===== config.mk =====
export PLATFORM = ihp-sg13g2
export DESIGN_NAME = add_nibble_seq
export DESIGN_NICKNAME = d
export VERILOG_FILES = /design/src/rtl/add_nibble_seq_pkg.sv /design/src/rtl/add_nibble_seq_cell.sv /design/src/rtl/add_nibble_seq.sv
export SDC_FILE = /design/constraint.sdc
export NUM_CORES = 1
export LEC_CHECK = 0
export BUFFER_PORTS_ARGS = -buffer_cell sg13g2_buf_2
export CAP_MARGIN = 0
export CELL_PAD_IN_SITES_DETAIL_PLACEMENT = 0
export CELL_PAD_IN_SITES_GLOBAL_PLACEMENT = 1
export CORE_MARGIN = 24
export CORE_UTILIZATION = 46
export CTS_CLUSTER_DIAMETER = 60
export DETAILED_ROUTE_END_ITERATION = 7
export PLACE_DENSITY_LB_ADDON = 0.1
export SKIP_LAST_GASP = 1
export SLEW_MARGIN = 20
export SYNTH_ARGS = -nofsm -noshare
export SYNTH_HDL_FRONTEND = slang
export SYNTH_SLANG_ARGS = --single-unit

===== constraint.sdc =====
create_clock -name clk -period 1.7 [get_ports clk]
set_clock_uncertainty 0.1 [all_clocks]
set_input_delay 0.34 -clock clk [delete_from_list [all_inputs] [get_ports clk]]
set_output_delay 0.34 -clock clk [all_outputs]
set_load 0.05 [all_outputs]

===== src/rtl/add_nibble_seq_pkg.sv =====
// Shared definitions for the nibble-serial adder: nibble width, FSM state
// encoding and the index-width helper.
package add_seq_pkg;

    localparam int unsigned NIB_W = 4;

    typedef enum logic [1:0] {
        ST_IDLE = 2'd0,
        ST_RUN  = 2'd1,
        ST_DONE = 2'd2
    } state_e;

    // Width needed to index n nibbles; never less than one bit.
    function automatic int unsigned clog2(input int unsigned n);
        int unsigned r;
        r = 0;
        for (int unsigned v = 1; v < n; v = v << 1) begin
            r = r + 1;
        end
        return (r == 0) ? 1 : r;
    endfunction

endpackage


===== src/rtl/add_nibble_seq_cell.sv =====
// 4-bit ripple-carry adder cell; also exposes the carry into its top bit so
// the caller can derive signed overflow.
module add_nibble_cell
    import add_seq_pkg::*;
(
    input  logic [NIB_W-1:0] a,
    input  logic [NIB_W-1:0] b,
    input  logic             c_in,
    output logic [NIB_W-1:0] sum,
    output logic             c_out,
    output logic             c_msb_in
);

    always_comb begin
        logic [NIB_W:0] c;
        c        = '0;
        c[0]     = c_in;
        sum      = '0;
        for (int unsigned i = 0; i < NIB_W; i++) begin
            sum[i]   = a[i] ^ b[i] ^ c[i];
            c[i+1]   = (a[i] & b[i]) | (c[i] & (a[i] ^ b[i]));
        end
        c_out    = c[NIB_W];
        c_msb_in = c[NIB_W-1];
    end

endmodule


===== src/rtl/add_nibble_seq.sv =====
// Multi-cycle wide adder: one nibble per clock through a single adder cell,
// with valid/ready handshakes on the operand and result sides.
module add_nibble_seq
    import add_seq_pkg::*;
#(
    parameter int unsigned N_NIBBLES = 4
) (
    input  logic                         clk,
    input  logic                         rst_n,
    input  logic                         start_valid,
    output logic                         start_ready,
    input  logic [NIB_W*N_NIBBLES-1:0]   a,
    input  logic [NIB_W*N_NIBBLES-1:0]   b,
    input  logic                         c_in,
    output logic                         res_valid,
    input  logic                         res_ready,
    output logic [NIB_W*N_NIBBLES-1:0]   sum,
    output logic                         c_out,
    output logic                         ovf,
    output logic                         busy
);

    localparam int unsigned IW = clog2(N_NIBBLES);
    localparam logic [IW-1:0] IDX_LAST = IW'(N_NIBBLES - 1);

    state_e                              state_q;
    logic [IW-1:0]                       idx_q;
    logic                                carry_q;
    logic [N_NIBBLES-1:0][NIB_W-1:0]     a_q;
    logic [N_NIBBLES-1:0][NIB_W-1:0]     b_q;
    logic [N_NIBBLES-1:0][NIB_W-1:0]     acc_q;
    logic [N_NIBBLES-1:0][NIB_W-1:0]     acc_d;
    logic [N_NIBBLES-1:0][NIB_W-1:0]     sum_q;
    logic                                c_out_q;
    logic                                ovf_q;
    logic                                res_valid_q;
    logic                                busy_q;

    logic [NIB_W-1:0]                    cell_sum;
    logic                                cell_co;
    logic                                cell_cmsb;
    logic                                accept;

    add_nibble_cell u_cell (
        .a        (a_q[idx_q]),
        .b        (b_q[idx_q]),
        .c_in     (carry_q),
        .sum      (cell_sum),
        .c_out    (cell_co),
        .c_msb_in (cell_cmsb)
    );

    assign start_ready = (state_q == ST_IDLE) | ((state_q == ST_DONE) & res_ready);
    assign accept      = start_valid & start_ready;

    // Partial sums live in acc_q; the visible sum is only loaded when the
    // last nibble completes, so it never shows a partial result.
    always_comb begin
        acc_d        = acc_q;
        acc_d[idx_q] = cell_sum;
    end

    always_ff @(posedge clk or negedge rst_n) begin
        if (!rst_n) begin
            state_q     <= ST_IDLE;
            idx_q       <= '0;
            carry_q     <= 1'b0;
            a_q         <= '0;
            b_q         <= '0;
            acc_q       <= '0;
            sum_q       <= '0;
            c_out_q     <= 1'b0;
            ovf_q       <= 1'b0;
            res_valid_q <= 1'b0;
            busy_q      <= 1'b0;
        end else if (accept) begin
            a_q         <= a;
            b_q         <= b;
            carry_q     <= c_in;
            acc_q       <= '0;
            idx_q       <= '0;
            res_valid_q <= 1'b0;
            busy_q      <= 1'b1;
            state_q     <= ST_RUN;
        end else begin
            case (state_q)
                ST_IDLE: ;
                ST_RUN: begin
                    acc_q   <= acc_d;
                    carry_q <= cell_co;
                    if (idx_q == IDX_LAST) begin
                        idx_q       <= '0;
                        sum_q       <= acc_d;
                        c_out_q     <= cell_co;
                        ovf_q       <= cell_cmsb ^ cell_co;
                        res_valid_q <= 1'b1;
                        busy_q      <= 1'b0;
                        state_q     <= ST_DONE;
                    end else begin
                        idx_q <= idx_q + IW'(1);
                    end
                end
                ST_DONE: begin
                    if (res_ready) begin
                        res_valid_q <= 1'b0;
                        state_q     <= ST_IDLE;
                    end
                end
                default: state_q <= ST_IDLE;
            endcase
        end
    end

    assign sum       = sum_q;
    assign c_out     = c_out_q;
    assign ovf       = ovf_q;
    assign res_valid = res_valid_q;
    assign busy      = busy_q;

endmodule


===== ihp-sg13g2_excerpts/config.mk =====
# Some lines of ihp-sg13g2/config.mk
# The design's config.mk overrides what is set with ?=.
export DONT_USE_CELLS += \
sg13g2_lgcp_1 \
sg13g2_sighold \
sg13g2_slgcp_1 \
sg13g2_dfrbp_2
export MIN_ROUTING_LAYER    ?= Metal2
export MAX_ROUTING_LAYER    ?= Metal5

===== ihp-sg13g2_excerpts/tech.lef =====
# Some lines of ihp-sg13g2/lef/sg13g2_tech.lef
LAYER Metal1
  TYPE ROUTING ;
  DIRECTION HORIZONTAL ;
  PITCH 0.42 ;
  WIDTH 0.16 ;
END Metal1
LAYER Metal2
  TYPE ROUTING ;
  DIRECTION VERTICAL ;
  PITCH 0.48 ;
  WIDTH 0.20 ;
END Metal2
LAYER Metal3
  TYPE ROUTING ;
  DIRECTION HORIZONTAL ;
  PITCH 0.42 ;
  WIDTH 0.20 ;
END Metal3
LAYER Metal4
  TYPE ROUTING ;
  DIRECTION VERTICAL ;
  PITCH 0.48 ;
  WIDTH 0.20 ;
END Metal4
LAYER Metal5
  TYPE ROUTING ;
  DIRECTION HORIZONTAL ;
  PITCH 0.42 ;
  WIDTH 0.20 ;
END Metal5
# Some lines of ihp-sg13g2/lef/sg13g2_stdcell.lef
SITE CoreSite
  CLASS CORE ;
  SIZE 0.48 BY 3.78 ;
END CoreSite

===== ihp-sg13g2_excerpts/setRC.tcl =====
# Some lines of ihp-sg13g2/setRC.tcl
# kohm/um and pF/um, for estimates until the routed wires are extracted.
set_layer_rc -layer Metal2 -resistance 2.53519E-03 -capacitance 1.69121E-04
set_layer_rc -layer Metal3 -resistance 1.54329E-03 -capacitance 1.82832E-04
set_layer_rc -layer Metal4 -resistance 6.31424E-04 -capacitance 1.66454E-04
set_layer_rc -layer Metal5 -resistance 6.84051E-04 -capacitance 8.57431E-05
set_wire_rc -signal -resistance 2.07259E-03 -capacitance 1.73072E-04
set_wire_rc -clock -resistance 2.48603E-03 -capacitance 1.44812E-04

===== ihp-sg13g2_excerpts/cells.lib =====
/* Excerpt of the cell library that the flow read, with its values unchanged. It holds, for a
   selection of cell families, the type with the most total area after synthesis (run 1). Some cells
   of the worst setup path after layout (run 1) are included. Some of that path's arcs have their
   delay table, with only the index points near the path's slews and loads. Of an arc's conditions,
   only those that set its delay on the path are kept. Further tables are examples, with their first
   few index points only. Everything else is left out. */
/* ihp-sg13g2/lib/sg13g2_stdcell_typ_1p20V_25C.lib */
library (sg13g2_stdcell_typ_1p20V_25C) {
  delay_model : table_lookup;
  capacitive_load_unit (1,pf);
  leakage_power_unit : "1pW";
  time_unit : "1ns";
  voltage_unit : "1V";
  nom_temperature : 25;
  nom_voltage : 1.2;
  operating_conditions (sg13g2_stdcell_typ_1p20V_25C) {
    process : 1;
    temperature : 25;
    voltage : 1.2;
  }
  power_lut_template (POWER_7x7ds1) {
    variable_1 : input_transition_time;
    variable_2 : total_output_net_capacitance;
  }
  lu_table_template (TIMING_DELAY_7x7ds1) {
    variable_1 : input_net_transition;
    variable_2 : total_output_net_capacitance;
  }
  power_lut_template (passive_POWER_7x1ds1) {
    variable_1 : input_transition_time;
  }
  cell (sg13g2_a21o_1) {
    area : 12.7008;
    pin (X) {
      direction : "output";
      function : "((A1*A2)+B1)";
      max_capacitance : 0.3;
      timing () {
        related_pin : "A1";
        timing_sense : positive_unate;
        timing_type : combinational;
        when : "!B1";
        cell_fall (TIMING_DELAY_7x7ds1) {
          index_1 ("0.0186, 0.0966");
          index_2 ("0.001, 0.0234");
          values ( \
            "0.0920313, 0.15567", \
            "0.121914, 0.18623" \
          );
        }
      }
    }
    pin (A1) {
      direction : "input";
      capacitance : 0.00271758;
    }
    pin (A2) {
      direction : "input";
      capacitance : 0.00280734;
    }
    pin (B1) {
      direction : "input";
      capacitance : 0.00263163;
    }
  }
  cell (sg13g2_dfrbpq_1) {
    area : 48.9888;
    cell_leakage_power : 510.516;
    pin (Q) {
      direction : "output";
      function : "IQ";
      max_capacitance : 0.3;
    }
    pin (CLK) {
      direction : "input";
      capacitance : 0.00276968;
      internal_power () {
        rise_power (passive_POWER_7x1ds1) {
          index_1 ("0.0186, 0.0966");
          values ( \
            "0.0110468, 0.0106605" \
          );
        }
      }
    }
    pin (D) {
      direction : "input";
      capacitance : 0.00141962;
    }
    pin (RESET_B) {
      direction : "input";
      capacitance : 0.00508666;
    }
    ff (IQ,IQN) {
      clear : "RESET_B'";
      clocked_on : "CLK";
      next_state : "D";
    }
  }
  cell (sg13g2_mux2_1) {
    area : 18.144;
    cell_leakage_power : 246.339;
    pin (X) {
      direction : "output";
      function : "(!S*A0)+(S*A1)";
      max_capacitance : 0.3;
      internal_power () {
        related_pin : "S";
        rise_power (POWER_7x7ds1) {
          index_1 ("0.0186, 0.0966");
          index_2 ("0.001, 0.0234");
          values ( \
            "0.00907677, 0.00945737", \
            "0.00898543, 0.00934673" \
          );
        }
      }
    }
    pin (A0) {
      direction : "input";
      capacitance : 0.00278055;
    }
    pin (A1) {
      direction : "input";
      capacitance : 0.00288461;
    }
    pin (S) {
      direction : "input";
      capacitance : 0.00505031;
    }
  }
  cell (sg13g2_mux4_1) {
    area : 38.1024;
    pin (X) {
      direction : "output";
      function : "(A0*(!S0*!S1))+(A1*(S0*!S1))+(A2*(!S0*S1))+(A3*(S0*S1))";
      max_capacitance : 0.3;
      timing () {
        related_pin : "S0";
        timing_sense : negative_unate;
        timing_type : combinational;
        when : "(A2 * !A3 * S1)";
        cell_fall (TIMING_DELAY_7x7ds1) {
          index_1 ("0.0186, 0.0966, 0.174");
          index_2 ("0.001, 0.0234");
          values ( \
            "0.194835, 0.275779", \
            "0.234428, 0.315231", \
            "0.259685, 0.3404" \
          );
        }
      }
    }
    pin (A0) {
      direction : "input";
      capacitance : 0.0027824;
    }
    pin (A1) {
      direction : "input";
      capacitance : 0.00275974;
    }
    pin (A2) {
      direction : "input";
      capacitance : 0.00278105;
    }
    pin (A3) {
      direction : "input";
      capacitance : 0.00284281;
    }
    pin (S0) {
      direction : "input";
      capacitance : 0.00824878;
    }
    pin (S1) {
      direction : "input";
      capacitance : 0.00501805;
    }
  }
  cell (sg13g2_nand2_1) {
    area : 7.2576;
    cell_leakage_power : 81.2456;
    pin (Y) {
      direction : "output";
      function : "!(A*B)";
      max_capacitance : 0.3;
    }
    pin (A) {
      direction : "input";
      capacitance : 0.00288593;
    }
    pin (B) {
      direction : "input";
      capacitance : 0.00297812;
    }
  }
  cell (sg13g2_nand4_1) {
    area : 10.8864;
    pin (Y) {
      direction : "output";
      function : "!(A*B*C*D)";
      max_capacitance : 0.3;
      timing () {
        related_pin : "C";
        timing_sense : negative_unate;
        timing_type : combinational;
        cell_fall (TIMING_DELAY_7x7ds1) {
          index_1 ("0.0186, 0.0966");
          index_2 ("0.001, 0.0234");
          values ( \
            "0.0791897, 0.257114", \
            "0.10484, 0.287102" \
          );
        }
      }
    }
    pin (A) {
      direction : "input";
      capacitance : 0.00287103;
    }
    pin (B) {
      direction : "input";
      capacitance : 0.00301034;
    }
    pin (C) {
      direction : "input";
      capacitance : 0.00302907;
    }
    pin (D) {
      direction : "input";
      capacitance : 0.00299934;
    }
  }
  cell (sg13g2_nor3_1) {
    area : 9.072;
    pin (Y) {
      direction : "output";
      function : "!(A+B+C)";
      max_capacitance : 0.3;
      timing () {
        related_pin : "C";
        timing_sense : negative_unate;
        timing_type : combinational;
        cell_rise (TIMING_DELAY_7x7ds1) {
          index_1 ("0.0186, 0.0966");
          index_2 ("0.001, 0.0234");
          values ( \
            "0.05497, 0.255903", \
            "0.079928, 0.28532" \
          );
        }
      }
    }
    pin (A) {
      direction : "input";
      capacitance : 0.00301098;
    }
    pin (B) {
      direction : "input";
      capacitance : 0.00302226;
    }
    pin (C) {
      direction : "input";
      capacitance : 0.00289876;
    }
  }
  cell (sg13g2_nor4_1) {
    area : 10.8864;
    cell_leakage_power : 99.7618;
    pin (Y) {
      direction : "output";
      function : "!(A+B+C+D)";
      max_capacitance : 0.3;
    }
    pin (A) {
      direction : "input";
      capacitance : 0.00298675;
    }
    pin (B) {
      direction : "input";
      capacitance : 0.003003;
    }
    pin (C) {
      direction : "input";
      capacitance : 0.00297233;
    }
    pin (D) {
      direction : "input";
      capacitance : 0.00283259;
    }
  }
  cell (sg13g2_o21ai_1) {
    area : 9.072;
    cell_leakage_power : 126.64;
    pin (Y) {
      direction : "output";
      function : "!((A1+A2)*B1)";
      max_capacitance : 0.3;
    }
    pin (A1) {
      direction : "input";
      capacitance : 0.00337155;
    }
    pin (A2) {
      direction : "input";
      capacitance : 0.0033406;
    }
    pin (B1) {
      direction : "input";
      capacitance : 0.00320963;
    }
  }
}

# ---- Word-level counts from Yosys, hierarchy flattened
# Cells that the tools add are included.
# W data, S select, Z words.
dict set report classes {
  magnitude_cmp 2
  addsub 1
  n_bitwise 25
  reduce_logical 9
  eq_ne 6
  mux 25
}
# operator n
set op_table {}
lappend op_table {{$mux W16} 2}
lappend op_table {{$bmux W4 S2} 2}
lappend op_table {{$bwmux W16} 1}
lappend op_table {{$mux W2} 6}
lappend op_table {{$mux W4} 3}
lappend op_table {{$and A1 B1 Y1} 10}
lappend op_table {{$reduce_and A3 Y1} 3}
lappend op_table {{$xor A1 B1 Y1} 9}
lappend op_table {{$demux W4 S2} 1}
lappend op_table {{$mux W1} 8}
lappend op_table {{$ne A3 B3 Y1 const B} 2}
lappend op_table {{$pmux W2 S3} 1}
lappend op_table {{$or A1 B1 Y1} 5}
lappend op_table {{$eq A2 B2 Y1 const B} 2}
lappend op_table {{$reduce_bool A2 Y1} 2}
lappend op_table {{$lt A2 B3 Y1 const B} 1}
lappend op_table {{$reduce_bool A3 Y1} 1}
lappend op_table {{$add A2 B1 Y2 const B} 1}
lappend op_table {{$eq A2 B1 Y1 const B} 1}
lappend op_table {{$ge A2 B1 Y1 const B} 1}
lappend op_table {{$logic_not A2 Y1} 1}
lappend op_table {{$ne A2 B2 Y1 const B} 1}
lappend op_table {{$pmux W1 S2} 1}
lappend op_table {{$reduce_and A2 Y1} 1}
lappend op_table {{other kinds (2)} 2}
dict set report word_totals {
  out_inout_bits 21
  in_bits 37
  register_bits 73
}

# ---- Longest topological paths before layout
# Gate-level depths: netlist (run 1).
dict set report depth {
  ltp_word 13
  depth_mapped 9
}

# ---- By module
# Synthesis (run 1) repeated with hierarchy kept, for this count alone.
dict set report unflattened {
  cells_unflattened 273
  area_unflattened_um2 5947.5
}
# module seq_area_each_um2 cells_per_inst area_per_inst_um2 instances
set modules_own_cells {}
lappend modules_own_cells {add_nibble_seq 3380.2 246 5657.3 1}
lappend modules_own_cells {add_nibble_cell 0.0 27 290.3 1}

# ---- Worst setup path before layout (run 1)
# OpenSTA, ideal clock, no wires.
dict set report synth_timing {
  kind {input to register}
  start {input res_ready}
  end {register a_q[10] in the netlist's numbering}
  n_path_buf 2
  slack_ps -105
  path_stages 6
  t_arrival_ps 1584
  path_cell_list {nand2b_1 -> nor2b_1 -> and2_1 -> buf_1 -> buf_1 -> mux2_1}
}
dict set report synth_via {
  elab_chain_cells 3
}
# element line_no
set synth_lines {}
lappend synth_lines {{start: declaration} add_nibble_seq.sv:16} ;# input logic res_ready,
lappend synth_lines {{$and A1 B1 Y1} add_nibble_seq.sv:53} ;# assign start_ready = (state_q == ST_IDLE) | ((state_q == ST_DONE) & res_ready);
lappend synth_lines {{$or A1 B1 Y1} add_nibble_seq.sv:53}
lappend synth_lines {{named net start_ready} add_nibble_seq.sv:11} ;# output logic start_ready,
lappend synth_lines {{$and A1 B1 Y1} add_nibble_seq.sv:54} ;# assign accept = start_valid & start_ready;
lappend synth_lines {{end signal: assignment} add_nibble_seq.sv:68} ;# a_q <= '0;
lappend synth_lines {{end signal: assignment} add_nibble_seq.sv:77} ;# a_q <= a;
lappend synth_lines {{end: declaration} add_nibble_seq.sv:29} ;# logic [N_NIBBLES-1:0][NIB_W-1:0] a_q;
# The timed path passes the listed nets, and every way through them passes these cells.
# A chain may end at the register's enable or synchronous reset.

# ---- Worst setup path after layout (run 1)
dict set report layout_timing {
  start {register idx_q[0]}
  end {register acc_q[7] in the netlist's numbering}
}
dict set report layout_via {
  elab_chain_cells 13
  elab_cells_between_ends 26
  cone_classes {order compare: 2; mux: 9; bitwise: 14; reduce/logical: 1}
}
# element line_no
set layout_lines {}
lappend layout_lines {{start: declaration} add_nibble_seq.sv:27} ;# logic [IW-1:0] idx_q;
lappend layout_lines {{start signal: assignment} add_nibble_seq.sv:100} ;# idx_q <= idx_q + IW'(1);
lappend layout_lines {{$bmux W4 S2 (on tied branches)} {add_nibble_seq.sv:45, add_nibble_seq.sv:46}}
lappend layout_lines {{$mux W4 (on tied branches)} {add_nibble_seq.sv:45, add_nibble_seq.sv:46}}
lappend layout_lines {{$xor A1 B1 Y1} add_nibble_seq_cell.sv:21} ;# c[i+1] = (a[i] & b[i]) | (c[i] & (a[i] ^ b[i]));
lappend layout_lines {{$and A1 B1 Y1} add_nibble_seq_cell.sv:21}
lappend layout_lines {{$or A1 B1 Y1} add_nibble_seq_cell.sv:21}
lappend layout_lines {{$and A1 B1 Y1} add_nibble_seq_cell.sv:21}
lappend layout_lines {{$or A1 B1 Y1} add_nibble_seq_cell.sv:21}
lappend layout_lines {{$and A1 B1 Y1} add_nibble_seq_cell.sv:21}
lappend layout_lines {{$or A1 B1 Y1} add_nibble_seq_cell.sv:21}
lappend layout_lines {{$xor A1 B1 Y1} add_nibble_seq_cell.sv:20} ;# sum[i] = a[i] ^ b[i] ^ c[i];
lappend layout_lines {{$bwmux W16 *} add_nibble_seq.sv:60} ;# acc_d[idx_q] = cell_sum;
lappend layout_lines {{$mux W16 *} add_nibble_seq.sv:86} ;# case (state_q)
lappend layout_lines {{$mux W16 *} add_nibble_seq.sv:76} ;# end else if (accept) begin
lappend layout_lines {{end signal: assignment} add_nibble_seq.sv:70} ;# acc_q <= '0;
lappend layout_lines {{end signal: assignment} add_nibble_seq.sv:80} ;# acc_q <= '0;
lappend layout_lines {{end signal: assignment} add_nibble_seq.sv:89} ;# acc_q <= acc_d;
lappend layout_lines {{end: declaration} add_nibble_seq.sv:31} ;# logic [N_NIBBLES-1:0][NIB_W-1:0] acc_q;
# Mark *: on every way between the ends. The rest lies on a longest branch, timed or not. The select of a mux whose other input is x is not followed.

# ---- Use of the excerpt's cells after synthesis (run 1)
# cell n total_area_um2
set synth_cells_by_type {}
lappend synth_cells_by_type {dfrbpq_1 69 3380.2}
lappend synth_cells_by_type {mux2_1 50 907.2}
lappend synth_cells_by_type {o21ai_1 27 244.9}
lappend synth_cells_by_type {mux4_1 6 228.6}
lappend synth_cells_by_type {nand2_1 28 203.2}
lappend synth_cells_by_type {nor4_1 16 174.2}
lappend synth_cells_by_type {nor3_1 11 99.8}
lappend synth_cells_by_type {a21o_1 7 88.9}
lappend synth_cells_by_type {nand4_1 4 43.5}
lappend synth_cells_by_type {{other types (20)} 70 747.5}
lappend synth_cells_by_type {{all cells} 288 6118.1}

# ---- Worst setup path after layout (run 1), arc by arc
# Loads are pin plus wire capacitance. Wire resistance can move a delay away from a plain table lookup.
dict set report layout_launch {
  kind {register to register}
  launch_clk_at_ns 0.3250
}
# cell arc edges input_wire_delay_ns input_transition_ns fanout output_load_pF cell_delay_ns
set layout_arcs {}
lappend layout_arcs {dfrbpq_1 {CLK -> Q} {rise -> rise} 0.0000 0.0327 5 0.0261 0.2359}
lappend layout_arcs {buf_8 {A -> X} {rise -> rise} 0.0002 0.1119 8 0.0719 0.1261}
lappend layout_arcs {mux4_1 {S0 -> X} {rise -> fall} 0.0011 0.0504 3 0.0151 0.2617}
lappend layout_arcs {a21o_1 {A1 -> X} {fall -> fall} 0.0002 0.0759 3 0.0112 0.1432}
lappend layout_arcs {nand3_1 {C -> Y} {fall -> rise} 0.0001 0.0504 2 0.0081 0.0660}
lappend layout_arcs {buf_2 {A -> X} {rise -> rise} 0.0001 0.0562 6 0.0245 0.1102}
lappend layout_arcs {buf_1 {A -> X} {rise -> rise} 0.0004 0.0602 4 0.0162 0.1121}
lappend layout_arcs {nor4_1 {A -> Y} {rise -> fall} 0.0001 0.0741 1 0.0040 0.0626}
lappend layout_arcs {nor3_1 {C -> Y} {fall -> rise} 0.0000 0.0785 1 0.0038 0.0996}
lappend layout_arcs {nand4_1 {C -> Y} {rise -> fall} 0.0000 0.0955 1 0.0017 0.1098}
dict set report layout_path_end {
  t_arrival_ns 1.6544
  required_ns 1.8064
  slack_ns 0.1520
}

==> results of run 1 <==
metrics by stage:
stage,std cells,hold WS (ns)
floorplan,288,0.162
global placement,372,0.173
detailed placement,372,0.177
CTS,400,0.0826
global route,400,0.0700
finish,400,0.0998
layer usage:
layer,vias up,global-route usage
Metal5,-,0
Metal4,0,0
Metal3,21,0.0980
Metal2,1098,0.141
Metal1,1318,-
layout make-up:
| cell class | count | area, sq um | share of cell area |
|---|---|---|---|
| timing repair buffer | 103 | 945 | 0.130 |
| inverter | 2 | 10.9 | 0.00149 |
| clock buffer | 17 | 392 | 0.0538 |
| sequential | 69 | 3380 | 0.464 |
| clock inverter | 11 | 59.9 | 0.00822 |
| multi-input combinational | 198 | 2500 | 0.343 |
synth_stat cells, types with 4 or more instances:
cell | number | share of area
nand2b_1 | 5 | 0.0074
mux2_1 | 50 | 0.15
nor3_1 | 11 | 0.016
nand2_1 | 28 | 0.033
o21ai_1 | 27 | 0.040
xnor2_1 | 6 | 0.014
dfrbpq_1 | 69 | 0.55
and2_1 | 7 | 0.010
a21o_1 | 7 | 0.015
mux4_1 | 6 | 0.037
buf_1 | 12 | 0.014
nor2_1 | 10 | 0.012
nand4_1 | 4 | 0.0071
nor4_1 | 16 | 0.028
cells by family after synthesis:
group / Yosys count / synth area share
DFF: 69 / 0.552
xor gates and xnor gates: 8 / 0.0190
and+or+nand+nor: 93 / 0.136
AOI/OAI and AO/OA: 41 / 0.0679
buffers and inverters: 21 / 0.0394
muxes: 56 / 0.186
placed cells by master, fill, tap and decap left out, drive strengths merged, types with 3 or more instances in the layout:
| cell type | n |
|---|---|
| nand4 | 4 |
| o21ai | 27 |
| buf | 120 |
| nand2 | 30 |
| nor2 | 10 |
| inv | 13 |
| a21o | 7 |
| dfrbpq | 69 |
| mux2 | 50 |
| a221oi | 3 |
| a21oi | 3 |
| nor3 | 12 |
| xnor2 | 6 |
| mux4 | 6 |
| or2 | 3 |
| nor4 | 16 |
| nand2b | 5 |
| and2 | 7 |
sequential cells by signal, indices dropped and copies added, names as in the netlist:
signal	flops
state_q	2
idx_q	2
b_q	16
res_valid	1
acc_q	12
a_q	16
sum	16
carry_q	1
busy	1
ovf	1
c_out	1
worst paths after layout:
path | endpoint | slack, ns
hold / removal | a_q[11] | 0.1
setup / recovery | acc_q[7] | 0.15
min in group asynchronous | b_q[0] | 0.13
max in group asynchronous | a_q[12] | 0.93
hold reg to reg | acc_q[5] | 0.18
setup reg to reg | acc_q[7] | 0.15
==> impl_metrics.py, run 1 <==
metrics = {
    "global_route": {
        "grt_pass1_vias": 2772,
        "grt_max_degree": 17,
        "globalRouteOverflowTotal": 0,
        "track_usage": 0.0587,
        "antenna_found_initial": 0,
        "grt_pass1_wl_microns": 17500,
    },
    "yosys": {
        "synthFlopType": "dfrbpq_1",
        "syn_area_sq_um": 6120,
        "ys_seq_elements": 69,
        "synth_nets": 325,
        "syn_inst": 288,
        "yosysWarnings": 1,
        "synth_cell_types": 29,
        "seq_area_frac_synth": 0.552,
        "avgSynthCellArea_sq_um": 21.2,
    },
    "detailed_routing": {
        "drt_iter0_markers": 141,
        "metal4_length_microns": 97,
        "drc": 0,
        "drt_pass1_iterations": 4,
        "antenna_left": 0,
        "routed.top_layer": "Metal4",
        "metal3WireLength_microns": 5090,
        "wl_per_cell_microns": 27.2,
        "via_per_inst": 6.09,
        "wl_metal2_microns": 5680,
        "totalWireLength_microns": 10900,
        "dr_total_vias": 2437,
    },
    "floorplan": {
        "design.core.area_sq_um": 12600,
        "die_h_microns": 163,
        "die_area_sq_um": 26700,
        "pin_count": 58,
        "die_w_microns": 163,
        "rows": 29,
        "start_util": 0.484,
        "taps": 0,
    },
    "critical_path": {
        "setup.worst_path.start": "idx_q[0]",
        "worstPathArrival_ns": 1.65,
        "cp-end-kind": "flip-flop",
        "crit_slowest_cell": "mux4_1",
        "cp-start-kind": "flip-flop",
        "path_delay_family": "buffers and inverters",
        "r2r_cells": 9,
        "worstPathRequired_ns": 1.81,
        "rr_startpoint": "idx_q[0]",
        "crit_chain": "buf_8, mux4_1, a21o_1, nand3_1, buf_2, buf_1, nor4_1, nor3_1, nand4_1",
        "path_max_fanout": 8,
        "crit_type": "reg2reg",
        "worst-path-buf-inv": 3,
        "slowest_delay_ns": 0.26,
        "cp_num_cells": 9,
    },
    "outcome": {
        "status": "finished with violations",
        "violations": "fanout limit",
    },
    "timing": {
        "rsz0062_at_grt": "no",
        "relSlewSlack": 0.884,
        "setup_tns_ns": 0,
        "slew_violations": 0,
        "finalCritPeriodShare": 0.911,
        "fin_ws_ns": 0.152,
        "worstMarginPinSlew_ns": 0.290,
        "drv_fanout": 1,
        "setup_viol": 0,
        "finalHoldViolations": 0,
        "finalWorstPathRequiredPeriod_ns": 1.55,
        "fmax_ghz": 0.646,
    },
    "final_layout": {
        "drive_above_1_share": 0.235,
        "fin_util": 0.577,
        "fin_area_sq_um": 7290,
        "antenna_cells": 0,
        "fillers": 676,
        "area_delta_synth_final_pct": 19.1,
        "nets": 428,
    },
    "worst_hold_path": {
        "hold_depth": 2,
        "min_from": "a[11]",
        "hp-class": "in2reg",
    },
    "cts": {
        "cts.clk_slew.worst_paths_ns": 0.03,
        "cts-resized-gates": 0,
        "cts_inserted_buffers": 17,
        "cts_setup_buffers": 0,
        "clk_latency_ns": 0.33,
        "root_buffer": "buf_4",
        "clock_sinks": 69,
        "htree_levels": 4,
        "cts_tree": "done",
        "cts-hold-fix-buffers": 0,
        "clock_path_buffers": 2,
    },
    "flow_run": {
        "max_cap_viol_count": 0,
    },
    "placement": {
        "placed_area_sq_um": 6840,
        "io_buffers": 57,
        "post-place-ws_ns": 0.155,
        "dpl.hpwl_microns": 8650,
        "place_congestion": 0.499,
    },
}
Power of run 1 is not shown: default switching activity piles up to over one toggle a cycle in this logic, so the estimate is an artifact.
==> run 2, diff against run 1 <==
CELL_PAD_IN_SITES_DETAIL_PLACEMENT = not set   (was 0)
CELL_PAD_IN_SITES_GLOBAL_PLACEMENT = not set   (was 1)
CORE_UTILIZATION = 55   (was 46)
PLACE_DENSITY = 0.8   (was not set)
PLACE_DENSITY_LB_ADDON = not set   (was 0.1)
REMOVE_ABC_BUFFERS = 1   (was not set)
==> impl_metrics.py, run 2 (synthesis results as in run 1) <==
metrics = {
    "timing": {
        "finalWorstPathRequiredPeriod_ns": 1.53,
        "relSlewSlack": 0.878,
        "setup_viol": 0,
        "worstMarginPinSlew_ns": 0.307,
        "rsz0062_at_grt": "no",
        "finalCritPeriodShare": 0.899,
        "fin_ws_ns": 0.172,
        "drv_fanout": 1,
        "fmax_ghz": 0.654,
        "slew_violations": 0,
        "setup_tns_ns": 0,
        "finalHoldViolations": 0,
    },
    "placement": {
        "dpl.hpwl_microns": 8630,
        "post-place-ws_ns": 0.105,
        "io_buffers": 57,
        "placed_area_sq_um": 6790,
        "place_congestion": 0.517,
    },
    "critical_path": {
        "cp-end-kind": "flip-flop",
        "regToRegEndpoint": "sum[15]",
        "rrSetupSlack_ns": 0.17,
        "setup.worst_path.start": "idx_q[0]",
        "path_max_fanout": 7,
        "crit_slowest_cell": "dfrbpq_2",
        "cp-start-kind": "flip-flop",
        "crit_chain": "buf_1, mux4_1, xor2_1, buf_1, nor3_1, a221oi_1, nand4_1",
        "worstPathArrival_ns": 1.63,
        "slowest_delay_ns": 0.25,
        "worstPathRequired_ns": 1.80,
        "crit_type": "reg2reg",
        "rr_startpoint": "idx_q[0]",
        "crit_top_cell": "buf_1",
        "r2r_cells": 7,
    },
    "detailed_routing": {
        "via_per_inst": 6.19,
        "wl_per_cell_microns": 27.1,
        "antenna_left": 0,
        "drt_pass1_iterations": 4,
        "dr_total_vias": 2444,
        "drc": 0,
        "drt_iter0_markers": 112,
        "totalWireLength_microns": 10700,
    },
    "final_layout": {
        "final_common_cell": "dfrbpq_1",
        "fin_util": 0.677,
        "fin_area_sq_um": 7260,
        "nets": 423,
        "area_delta_synth_final_pct": 18.7,
        "final_cell_mix": "dfrbpq_1, buf_2, mux2_1, nand2_1, buf_1",
        "drive_above_1_share": 0.233,
        "antenna_cells": 0,
    },
    "cts": {
        "cts-hold-fix-buffers": 0,
        "cts_inserted_buffers": 17,
        "cts_tree": "done",
        "clock_sinks": 69,
        "clock_path_buffers": 2,
        "cts.clk_slew.worst_paths_ns": 0.03,
        "root_buffer": "buf_4",
        "htree_levels": 4,
        "clk_latency_ns": 0.33,
    },
    "floorplan": {
        "taps": 0,
        "pin_count": 58,
        "die_area_sq_um": 23600,
        "start_util": 0.570,
        "rows": 27,
        "die_w_microns": 153,
        "design.core.area_sq_um": 10700,
        "die_h_microns": 153,
    },
    "outcome": {
        "status": "finished with violations",
        "violations": "fanout limit",
    },
    "global_route": {
        "track_usage": 0.0648,
        "grt_pass1_wl_microns": 17000,
        "grt_pass1_vias": 2580,
        "antenna_found_initial": 0,
        "globalRouteOverflowTotal": 0,
        "grt_max_degree": 17,
    },
    "worst_hold_path": {
        "min_from": "a[6]",
        "hp-class": "in2reg",
        "hold_end": "a_q[6]",
        "hold_depth": 2,
    },
    "flow_run": {
        "max_cap_viol_count": 0,
    },
}
==> run 2: cell types whose count changed in the layout (fill, tap and decap cells not counted), sizes merged <==
| cell | change |
|---|---|
| buf | -5 |
==> run 2: cell type report <==
type / instances / area (sq um)
multi-input cells: 198 / 2500
fillers: 502 / 3470
flip-flops and latches: 69 / 3380
clock inverters: 11 / 59.9
repair buffers: 98 / 916
clock buffers: 17 / 392
inverters: 2 / 10.9
==> run 2: timing repair <==
| item | 4_1_cts | 5_1_grt |
|---|---|---|
| setup buffers | 0 | 2 |
| gates resized for setup | 0 | 2 |
| setup endpoints to repair | 0 | 2 |
==> run 2: worst max path at each step <==
stage,to,slack (ns),cells past startpoint
after floorplan,idx_q[1],-0.38,6
after global placement,acc_q[11],0.15,7
after detailed placement,sum[15],0.10,7
after CTS,sum[15],0.1,7
after global routing,sum[15],0.07,7
final,sum[15],0.17,7
==> run 2: worst max-delay path, delay by kind of cell, from the launching register on <==
family	cells	cell delay, ns
buf+inv	2	0.32
flops	1	0.25
mux	1	0.21
simple gates	2	0.20
xor+xnor	1	0.17
compound gates	1	0.14
==> run 2: layer usage <==
metal	wire length, microns	GRT usage	up-vias
Metal5	0	0	-
Metal4	472	0.00327	0
Metal3	4740	0.0991	56
Metal2	5500	0.164	1077
Metal1	-	-	1311
==> run 2: per-stage QoR <==
step           hold WS [ns]  std cells
6_report             0.0930        395
5_1_grt              0.0574        395
4_1_cts              0.0779        393
3_5_place_dp          0.176        365
3_3_place_gp          0.171        365
2_1_floorplan         0.162        269
Power of run 2 is left out for the same reason.
